[config.mk]
export PLATFORM = ihp-sg13g2
export DESIGN_NAME = comm_frame_seq
export DESIGN_NICKNAME = d
export VERILOG_FILES = /design/src/rtl/comm_frame_seq.sv
export SDC_FILE = /design/constraint.sdc
export NUM_CORES = 1
export LEC_CHECK = 0
export BUFFER_PORTS_ARGS = -buffer_cell sg13g2_buf_2
export CORE_MARGIN = 18
export CORE_UTILIZATION = 50
export DETAILED_ROUTE_END_ITERATION = 6
export PLACE_DENSITY = 0.75
export SLEW_MARGIN = 40
export SYNTH_ARGS = -nofsm -noshare
export SYNTH_HDL_FRONTEND = slang
export SYNTH_SLANG_ARGS = --single-unit
[constraint.sdc]
create_clock -name clk -period 2.14 [get_ports clk]
set_input_delay 0.214 -clock clk [delete_from_list [all_inputs] [get_ports clk]]
set_output_delay 0.214 -clock clk [all_outputs]
set_load 0.05 [all_outputs]
[src/rtl/comm_frame_seq.sv]
// Three-byte command framer for a UART link: sends {cmd, data[15:8], data[7:0]},
// then waits for a single response byte or times out after TMO_CYC cycles.
module comm_frame_seq #(
  parameter logic [23:0] TMO_CYC = 24'd1_000_000
) (
  input  logic        clk,
  input  logic        rst,
  input  logic [7:0]  cmd,
  input  logic [15:0] data,
  input  logic        snd_cmd,
  output logic [7:0]  tx_data,
  output logic        trmt,
  input  logic        tx_done,
  input  logic        rx_rdy,
  input  logic [7:0]  rx_data,
  output logic        clr_rx_rdy,
  output logic        frm_snt,
  output logic        resp_rdy,
  output logic [7:0]  resp,
  input  logic        clr_resp_rdy,
  output logic        resp_tmo,
  output logic        busy
);

  localparam int CNT_W = (TMO_CYC > 24'd2) ? $clog2(TMO_CYC) : 1;
  localparam logic [CNT_W-1:0] CNT_LAST = CNT_W'(TMO_CYC - 24'd1);

  localparam logic [2:0] IDLE      = 3'd0;
  localparam logic [2:0] TX_CMD    = 3'd1;
  localparam logic [2:0] TX_HI     = 3'd2;
  localparam logic [2:0] TX_LO     = 3'd3;
  localparam logic [2:0] WAIT_RESP = 3'd4;

  logic [2:0]       state;
  logic [15:0]      data_r;
  logic [CNT_W-1:0] cnt;
  logic             rx_take;

  // rx_rdy is still high in the cycle our clear pulse is out; don't take it twice
  assign rx_take = rx_rdy & ~clr_rx_rdy;
  assign busy    = (state != IDLE);

  // tx_data doubles as the captured command byte: it is loaded on acceptance
  always_ff @(posedge clk or posedge rst) begin
    if (rst) begin
      state      <= IDLE;
      data_r     <= 16'h0000;
      cnt        <= '0;
      tx_data    <= 8'h00;
      trmt       <= 1'b0;
      clr_rx_rdy <= 1'b0;
      frm_snt    <= 1'b0;
      resp_rdy   <= 1'b0;
      resp       <= 8'h00;
      resp_tmo   <= 1'b0;
    end else begin
      trmt       <= 1'b0;
      clr_rx_rdy <= 1'b0;
      if (clr_resp_rdy)
        resp_rdy <= 1'b0;
      if (rx_take && state != WAIT_RESP)
        clr_rx_rdy <= 1'b1;
      case (state)
        IDLE: begin
          if (snd_cmd) begin
            data_r   <= data;
            tx_data  <= cmd;
            trmt     <= 1'b1;
            frm_snt  <= 1'b0;
            resp_rdy <= 1'b0;
            resp_tmo <= 1'b0;
            state    <= TX_CMD;
          end
        end
        TX_CMD: begin
          if (tx_done) begin
            tx_data <= data_r[15:8];
            trmt    <= 1'b1;
            state   <= TX_HI;
          end
        end
        TX_HI: begin
          if (tx_done) begin
            tx_data <= data_r[7:0];
            trmt    <= 1'b1;
            state   <= TX_LO;
          end
        end
        TX_LO: begin
          if (tx_done) begin
            frm_snt <= 1'b1;
            cnt     <= '0;
            state   <= WAIT_RESP;
          end
        end
        WAIT_RESP: begin
          // a byte arriving in the timeout cycle still counts as a response
          if (rx_take) begin
            resp       <= rx_data;
            resp_rdy   <= 1'b1;
            clr_rx_rdy <= 1'b1;
            state      <= IDLE;
          end else if (cnt == CNT_LAST) begin
            resp_tmo <= 1'b1;
            state    <= IDLE;
          end else if (cnt != '1) begin
            cnt <= cnt + 1'b1;
          end
        end
        default: state <= IDLE;
      endcase
    end
  end

endmodule

==> flow_metrics.env, run 1 <==
export IMPL_status="complete, but fails checks"
export IMPL_violations="max-fanout violations"
export IMPL_grt_pass1_vias=2699
export IMPL_clock_skew_ns=0.00338
export IMPL_use_metal3_pct=11.6
export IMPL_synth_compound_area_share_pct=8.39
export IMPL_cp_required_ns=2.33
export IMPL_area_growth_pct=15.4
export IMPL_top_usage_layer="Metal2"
export IMPL_synth_comb_area_leader="simple AND/OR/NAND/NOR gates"
export IMPL_dp_hpwl_mm=8.39
export IMPL_cap_viol_max_count=0
export IMPL_switchingPower_mw=1.17
export IMPL_crit_chain="nand3_1 > nor4_2 > and3_1 > buf_1 > buf_1 > or4_1 > nand4_1"
export IMPL_drt_total_wl_mm=10.7
export IMPL_antenna_found_initial=0
export IMPL_clockRootBuffer="buf_4"
export IMPL_synth_common_cells="dfrbpq_1, mux2_1, o21ai_1"
export IMPL_worstSetupEndpointType="flop"
export IMPL_clkSinkCount=60
export IMPL_cts_resized=0
export IMPL_finalCriticalPeriod_ns=1.46
export IMPL_fin_hold_ws_ns=0.0623
export IMPL_dieArea_um2=20500
export IMPL_use_metal4_pct=0
export IMPL_wl_per_cell_um=26.8
export IMPL_power_density_nw_per_um2=654
export IMPL_final_layout_size_suffix_gt1_share_pct=21.7
export IMPL_path_clk_slew_ns=0.03
export IMPL_yosysUniqueCellTypes=31
export IMPL_grt_max_degree=17
export IMPL_drc=0
export IMPL_yosys_cell_count_top_type="dfrbpq_1"
export IMPL_io_pins=60
export IMPL_ys_ff_latch=60
export IMPL_critPathArrivalTime_ns=1.66
export IMPL_core_region_area_um2=11300
export IMPL_yosys_warnings=1
export IMPL_overflow=0
export IMPL_synthesis_nets=351
export IMPL_diodes=0
export IMPL_cp_max_fo=8
export IMPL_finalInstanceArea_um2=6640
export IMPL_drt_pass1_iterations=4
export IMPL_cts_tree="done"
export IMPL_clk_latency_ns=0.33
export IMPL_cts_buffer_depth=2
export IMPL_gp_congestion=0.500
export IMPL_r2r_slack_ns=0.68
export IMPL_post_cts_setup_buffers=0
export IMPL_synthCells=313
export IMPL_ant_nets=0
export IMPL_holdBufCountCts=0
export IMPL_synth_top_cells_by_area="dfrbpq_1, mux2_1, o21ai_1"
export IMPL_worst_setup_path_start_kind="flop"
export IMPL_path_common_cell="buf_1"
export IMPL_viasPerCell=6.40
export IMPL_min_path_type="in -> reg"
export IMPL_max_stage_delay_ns=0.23
export IMPL_syn_area_um2=5750
export IMPL_setup_tns_ns=0
export IMPL_n_tap_cell=0
export IMPL_vdd_drop_max_mv=4.93
export IMPL_power_frac_clock_pct=20.3
export IMPL_cts_buffers=17
export IMPL_syn_avg_cell_area_um2=18.4
export IMPL_synthSimpleGateAreaFrac_pct=22.8
export IMPL_switching_share_pct=27.0
export IMPL_power_frac_seq_pct=53.0
export IMPL_fin_nets=437
export IMPL_dpl_cell_area_um2=6220
export IMPL_htreeDepth=4
export IMPL_period_share_pct=68.3
export IMPL_rsz0062_at_grt="no"
export IMPL_hold_violations=0
export IMPL_ys_seq_area_share_pct=51.1
export IMPL_synth_top_area_share_pct=51.1
export IMPL_setup_viol=0
export IMPL_internal_power_mw=3.17
export IMPL_grt_pass1_wl_mm=17.3
export IMPL_pwr_share_comb_pct=26.7
export IMPL_die_h_um=143
export IMPL_drv_fanout=1
export IMPL_slew_headroom_pct=82.7
export IMPL_placement_rows=28
export IMPL_die_w_um=143
export IMPL_synth_main_ff_cell="dfrbpq_1"
export IMPL_start_util_pct=51.0
export IMPL_vias=2565
export IMPL_drt_iter0_markers=130
export IMPL_grtUsageTotal_pct=7.68
export IMPL_total_power_mw=4.34
export IMPL_synth_xor_xnor_area_share_pct=0.252
export IMPL_setup_worst_path_class="reg -> reg"
export IMPL_crit_family="simple AND/OR/NAND/NOR gates"
export IMPL_critPathSlowestCell="dfrbpq_1"
export IMPL_setup_slack_ns=0.679
export IMPL_slew_violations=0
export IMPL_portBuffers=59
export IMPL_p_leak_nw=328
export IMPL_grt_use_metal2_pct=20.0
export IMPL_critPathBufInv=2
export IMPL_worst_slew_pin_slew_ns=0.433
export IMPL_pre_cts_ws_ns=0.711
export IMPL_fmaxAchievable_mhz=684
export IMPL_yosysTopAreaCell="dfrbpq_1"
export IMPL_synth_mux_area_fraction_pct=11.0
-- cell usage in the layout (no fill, tap or decap), drive strengths merged --
master / synthesis / routed
buf: 23 / 107
nor2b: 4 / 4
xnor2: 1 / 1
nand3: 15 / 15
and2: 10 / 10
a21o: 2 / 2
and3: 4 / 4
nor3: 4 / 4
a21oi: 7 / 7
or4: 7 / 7
nor2: 16 / 16
mux2: 35 / 35
nand4: 21 / 21
nand2b: 5 / 5
o21ai: 29 / 29
nand2: 28 / 28
nand3b: 1 / 1
nor4: 8 / 8
and4: 6 / 6
a22oi: 12 / 12
dfrbpq: 60 / 60
or2: 1 / 1
inv: 14 / 18
-- metal layers --
metal   vias to the layer above  routed length [um]  part of all wire (%)
Metal5                        -                  29                  0.27
Metal1                     1358                   -                     -
Metal3                       57                4530                    42
Metal4                        3                 250                   2.3
Metal2                     1147                5930                    55
-- through the flow --
stage / std cells / utilization (%)
6_report: 401 / 58.8
5_1_grt: 401 / 58.8
4_1_cts: 401 / 58.8
3_5_place_dp: 380 / 55.2
3_3_place_gp: 380 / 55.2
2_1_floorplan: 313 / -
-- cells by family after synthesis --
kind of cell,Yosys count
simple gates,130
buf+inv,37
xor+xnor,1
flops,60
mux,35
compound gates,50
-- path summary, 6_finish.rpt --
check / cells after the start / start / endpoint
hold reg to reg: 2 / cnt[19] / cnt[19]
min in group asynchronous: 2 / rst / data_r[12]
max in group asynchronous: 4 / rst / state[0]
hold / removal: 2 / snd_cmd / resp_tmo
setup / recovery: 7 / cnt[0] / cnt[4]
setup reg to reg: 7 / cnt[0] / cnt[4]
-- sequential cells by signal, indices dropped and copies added, names as in the netlist --
| register | cells |
|---|---|
| cnt | 20 |
| data_r | 16 |
| resp | 8 |
| tx_data | 8 |
| state | 3 |
| clr_rx_rdy | 1 |
| frm_snt | 1 |
| resp_rdy | 1 |
| resp_tmo | 1 |
| trmt | 1 |
-- power groups by stage --
stage	sequential, mW	combinational, mW	clock, mW
floorplan	2.50	0.681	0
global placement	2.30	1.15	0
detailed placement	2.32	1.16	0
CTS	2.31	1.17	0.898
global route	2.35	1.27	0.954
finish	2.30	1.16	0.880
-- layout make-up --
| class | count | area (um2) |
|---|---|---|
| sequential | 60 | 2940 |
| clock inverter | 4 | 21.8 |
| multi-input combinational | 216 | 2450 |
| fill | 605 | 4640 |
| clock buffer | 17 | 392 |
| inverter | 14 | 76.2 |
| timing repair buffer | 90 | 760 |
Note: power is estimated with default switching activity, not from simulation.
==> run 2, diff against run 1 <==
==> constraint.sdc (replaced) <==
create_clock -name clk -period 1.51 [get_ports clk]
set_input_delay 0.151 -clock clk [delete_from_list [all_inputs] [get_ports clk]]
set_output_delay 0.151 -clock clk [all_outputs]
set_load 0.05 [all_outputs]
==> flow_metrics.env, run 2 (synthesis results as in run 1) <==
export IMPL_status="complete, but fails checks"
export IMPL_violations="max-fanout violations"
export IMPL_slew_violations=0
export IMPL_critPathBufInv=1
export IMPL_period_share_pct=91.9
export IMPL_grt_max_degree=17
export IMPL_setup_worst_path_class="reg -> reg"
export IMPL_cts_buffer_depth=2
export IMPL_area_growth_pct=20.7
export IMPL_final_core_util_pct=61.6
export IMPL_die_h_um=143
export IMPL_final_cell_mix="buf_2, dfrbpq_1, buf_1, mux2_1, o21ai_1"
export IMPL_clockRootBuffer="buf_4"
export IMPL_worst_slew_pin_slew_ns=0.361
export IMPL_drv_fanout=1
export IMPL_setup_slack_ns=0.123
export IMPL_finalInstanceArea_um2=6940
export IMPL_grt_pass1_wl_mm=17.8
export IMPL_worst_setup_path_start_kind="flop"
export IMPL_crit_chain="nand3_1 > nor4_2 > and3_2 > buf_1 > or4_1 > nand4_1"
export IMPL_setup_tns_ns=0
export IMPL_wl_per_cell_um=26.0
export IMPL_start_util_pct=51.0
export IMPL_drt_total_wl_mm=11.1
export IMPL_max_flop_register="cnt"
export IMPL_clkSinkCount=60
export IMPL_switchingPower_mw=1.68
export IMPL_antenna_found_initial=0
export IMPL_vias=2694
export IMPL_switching_share_pct=27.0
export IMPL_cts_buffers=17
export IMPL_dp_hpwl_mm=8.47
export IMPL_dp_cells=392
export IMPL_clock_skew_ns=0.00431
export IMPL_power_frac_seq_pct=52.7
export IMPL_cts_tree="done"
export IMPL_instances_no_fill=427
export IMPL_placement_rows=28
export IMPL_cp_max_fo=8
export IMPL_pre_cts_ws_ns=0.0964
export IMPL_largest_reg_flops=20
export IMPL_fin_hold_ws_ns=0.0230
export IMPL_dpl_cell_area_um2=6320
export IMPL_drt_iter0_markers=195
export IMPL_dieArea_um2=20500
export IMPL_overflow=0
export IMPL_core_region_area_um2=11300
export IMPL_fmaxAchievable_mhz=721
export IMPL_grt_pass1_vias=2755
export IMPL_hold_depth=2
export IMPL_pwr_share_comb_pct=27.2
export IMPL_internal_power_mw=4.53
export IMPL_drc=0
export IMPL_total_power_mw=6.21
export IMPL_slew_headroom_pct=85.6
export IMPL_worstSetupEndpointType="flop"
export IMPL_layout_commonest_cell="buf_2"
export IMPL_fin_nets=463
export IMPL_portBuffers=59
export IMPL_grtUsageTotal_pct=7.80
export IMPL_vdd_drop_max_mv=11.7
export IMPL_power_frac_clock_pct=20.1
export IMPL_drt_pass1_iterations=5
export IMPL_rsz0062_at_grt="no"
export IMPL_finalCriticalPeriod_ns=1.39
export IMPL_min_path_type="in -> reg"
export IMPL_cap_viol_max_count=0
export IMPL_critPathSlowestCell="dfrbpq_1"
export IMPL_reg_largest_list="cnt (20), data_r (16)"
export IMPL_ant_nets=0
export IMPL_gp_congestion=0.501
export IMPL_final_layout_size_suffix_gt1_share_pct=21.5
export IMPL_viasPerCell=6.31
export IMPL_max_stage_delay_ns=0.23
export IMPL_crit_family="simple AND/OR/NAND/NOR gates"
export IMPL_p_leak_nw=317
export IMPL_htreeDepth=4
export IMPL_path_clk_slew_ns=0.03
export IMPL_die_w_um=143
export IMPL_critPathArrivalTime_ns=1.58
export IMPL_cp_required_ns=1.70
export IMPL_path_depth=6
export IMPL_clk_latency_ns=0.33
export IMPL_io_pins=60
export IMPL_power_density_nw_per_um2=894
export IMPL_diodes=0
export IMPL_reg2reg_depth=6
export IMPL_n_tap_cell=0
export IMPL_setup_viol=0
export IMPL_hold_violations=0
## run 2: changes by cell type in the layout (fill, tap and decap cells not counted), sizes merged
cell         previous run  this run
buf                   107       122
dlygate4sd3             0        11
## run 2: final cells by class
class | count | area [um2]
Fill cell | 570 | 4340
Inverter | 14 | 76.2
Clock inverter | 4 | 21.8
Multi-Input combinational cell | 216 | 2450
Sequential cell | 60 | 2940
Clock buffer | 17 | 392
Timing Repair Buffer | 116 | 1070
## run 2: path summary, 6_finish.rpt
kind,slack [ns],to,start
max in group asynchronous,0.94,cnt[5],rst
worst max-delay path,0.12,cnt[9],cnt[0]
worst max register to register,0.12,cnt[9],cnt[0]
min in group asynchronous,0.26,frm_snt,rst
worst min-delay path,0.02,data_r[14],data[14]
worst min register to register,0.30,cnt[19],cnt[19]
## run 2: what timing repair did
action,in CTS,in global routing
setup buffers,0,3
hold buffers,1,10
endpoints found under the setup margin,0,9
endpoints found under the hold margin,1,10
gates resized for setup,0,1
## run 2: metal layers
layer	up-vias	global-route usage, %	routed length (um)
Metal1	1412	-	-
Metal2	1222	20.2	6110
Metal3	60	11.9	4680
Metal4	0	0	308
Metal5	-	0	0
## run 2: power by group through the flow
stage               clock network [mW]  logic (mW)  registers (mW)
floorplan                            0       0.965            3.54
global placement                     0        1.65            3.27
detailed placement                   0        1.68            3.29
CTS                               1.27        1.69            3.27
global route                      1.34        1.85            3.33
finish                            1.25        1.69            3.27
==> run 3, diff against run 2 <==
--- a/config.mk
+++ b/config.mk
@@ -10,6 +10,7 @@
 export CORE_UTILIZATION = 50
 export DETAILED_ROUTE_END_ITERATION = 6
 export PLACE_DENSITY = 0.75
+export REMOVE_ABC_BUFFERS = 1
 export SLEW_MARGIN = 40
 export SYNTH_ARGS = -nofsm -noshare
 export SYNTH_HDL_FRONTEND = slang
==> flow_metrics.env, run 3 (synthesis results as in run 1) <==
export IMPL_crit_chain="nand4_1 > nor4_2 > and3_1 > buf_2 > or4_1 > nand4_1"
export IMPL_setup_viol=0
export IMPL_die_h_um=143
export IMPL_fin_nets=456
export IMPL_dp_hpwl_mm=8.26
export IMPL_grtUsageTotal_pct=7.46
export IMPL_portBuffers=59
export IMPL_dieArea_um2=20500
export IMPL_start_util_pct=51.0
export IMPL_area_growth_pct=19.3
export IMPL_slew_violations=0
export IMPL_largest_reg_flops=20
export IMPL_vdd_drop_max_mv=13.5
export IMPL_p_leak_nw=319
export IMPL_drc=0
export IMPL_path_clk_slew_ns=0.03
export IMPL_final_layout_size_suffix_gt1_share_pct=21.2
export IMPL_drt_total_wl_mm=10.8
export IMPL_cts_tree="done"
export IMPL_wl_metal4_um=320
export IMPL_cp_required_ns=1.69
export IMPL_critPathBufInv=1
export IMPL_ant_nets=0
export IMPL_layout_commonest_cell="buf_2"
export IMPL_cap_viol_max_count=0
export IMPL_worstSetupEndpointType="flop"
export IMPL_final_cell_mix="buf_2, dfrbpq_1, buf_1, mux2_1, o21ai_1"
export IMPL_fin_hold_ws_ns=0.0205
export IMPL_seqCellArea_um2=2940
export IMPL_worst_setup_path_start_kind="flop"
export IMPL_crit_family="simple AND/OR/NAND/NOR gates"
export IMPL_vias=2656
export IMPL_dp_cells=388
export IMPL_rsz0062_at_grt="no"
export IMPL_max_flop_register="cnt"
export IMPL_clkSinkCount=60
export IMPL_drt_iter0_markers=140
export IMPL_die_w_um=143
export IMPL_dpl_cell_area_um2=6280
export IMPL_finalCriticalPeriod_ns=1.40
export IMPL_instances_no_fill=420
export IMPL_cp_max_fo=8
export IMPL_grt_pass1_wl_mm=16.9
export IMPL_io_pins=60
export IMPL_path_common_cell="nand4_1"
export IMPL_routed_top_layer="Metal4"
export IMPL_total_power_mw=6.19
export IMPL_cts_buffer_depth=2
export IMPL_status="complete, but fails checks"
export IMPL_gp_congestion=0.467
export IMPL_reg_largest_list="cnt (20), data_r (16)"
export IMPL_diodes=0
export IMPL_finalInstanceArea_um2=6860
export IMPL_dr_wl_metal3_mm=4.72
export IMPL_violations="max-fanout violations"
export IMPL_fmaxAchievable_mhz=716
export IMPL_max_stage_delay_ns=0.24
export IMPL_clockRootBuffer="buf_4"
export IMPL_grt_max_degree=17
export IMPL_wl_metal2_mm=5.74
export IMPL_core_region_area_um2=11300
export IMPL_min_path_type="in -> reg"
export IMPL_drv_fanout=1
export IMPL_placement_rows=28
export IMPL_cts_buffers=17
export IMPL_grt_pass1_vias=2714
export IMPL_wl_per_cell_um=25.7
export IMPL_multi_input_area_um2=2450
export IMPL_n_tap_cell=0
export IMPL_clock_skew_ns=0.00371
export IMPL_drt_pass1_iterations=4
export IMPL_critPathSlowestCell="and3_1"
export IMPL_htreeDepth=4
export IMPL_period_share_pct=92.4
export IMPL_clk_latency_ns=0.33
export IMPL_viasPerCell=6.32
export IMPL_overflow=0
export IMPL_antenna_found_initial=0
export IMPL_setup_worst_path_class="reg -> reg"
export IMPL_critPathArrivalTime_ns=1.58
export IMPL_setup_tns_ns=0
export IMPL_hold_violations=0
export IMPL_worst_slew_pin_slew_ns=0.419
export IMPL_slew_headroom_pct=83.3
export IMPL_power_density_nw_per_um2=902
export IMPL_nFillCells=584
==> run 3: layout make-up <==
cell class / instances / area share (%)
Multi-Input combinational cell: 216 / 35.7
Clock buffer: 17 / 5.71
Inverter: 14 / 1.11
Clock inverter: 4 / 0.317
Sequential cell: 60 / 42.9
Timing Repair Buffer: 109 / 14.3
==> run 3: worst register-to-register path: stages, from the launching register on <==
cell,delay [ns]
dfrbpq_1,0.22
nand4_1,0.23
nor4_2,0.19
and3_1,0.24
buf_2,0.17
or4_1,0.11
nand4_1,0.10
==> run 3: stage by stage <==
step | utilization (%) | setup WS [ns]
after detailed placement | 55.7 | 0.161
final | 60.8 | 0.114
after floorplan | - | 0.0467
after global placement | 55.7 | 0.194
after CTS | 59.5 | 0.127
after global routing | 60.8 | 0.00561
==> run 3: final timing paths <==
kind                            slack (ns)       end  cells past startpoint        from
worst max-delay path                  0.11    cnt[2]                      6     cnt[18]
worst min-delay path                  0.02   resp[0]                      2  rx_data[0]
worst max register to register        0.11    cnt[2]                      6     cnt[18]
worst min register to register        0.29  resp_tmo                      2    resp_tmo
max in group asynchronous             0.90   cnt[18]                      4         rst
min in group asynchronous             0.08   resp[4]                      2         rst
==> run 3: metal layers <==
layer   vias to the layer above  GRT usage, %
Metal1                     1400             -
Metal2                     1200          19.5
Metal3                       56          11.2
Metal4                        0             0
Metal5                        -             0
==> run 3: power breakdown <==
| group | internal, mW | total (mW) | switching, mW |
|---|---|---|---|
| logic | 0.725 | 1.69 | 0.968 |
| clock network | 0.803 | 1.24 | 0.435 |
| registers | 2.99 | 3.26 | 0.268 |
==> run 3: repair_timing <==
| action | CTS | global route |
|---|---|---|
| hold buffers | 1 | 8 |
| setup endpoints to repair | 0 | 1 |
| setup buffers | 0 | 2 |
| resized for setup | 0 | 0 |
| endpoints found under the hold margin | 1 | 8 |
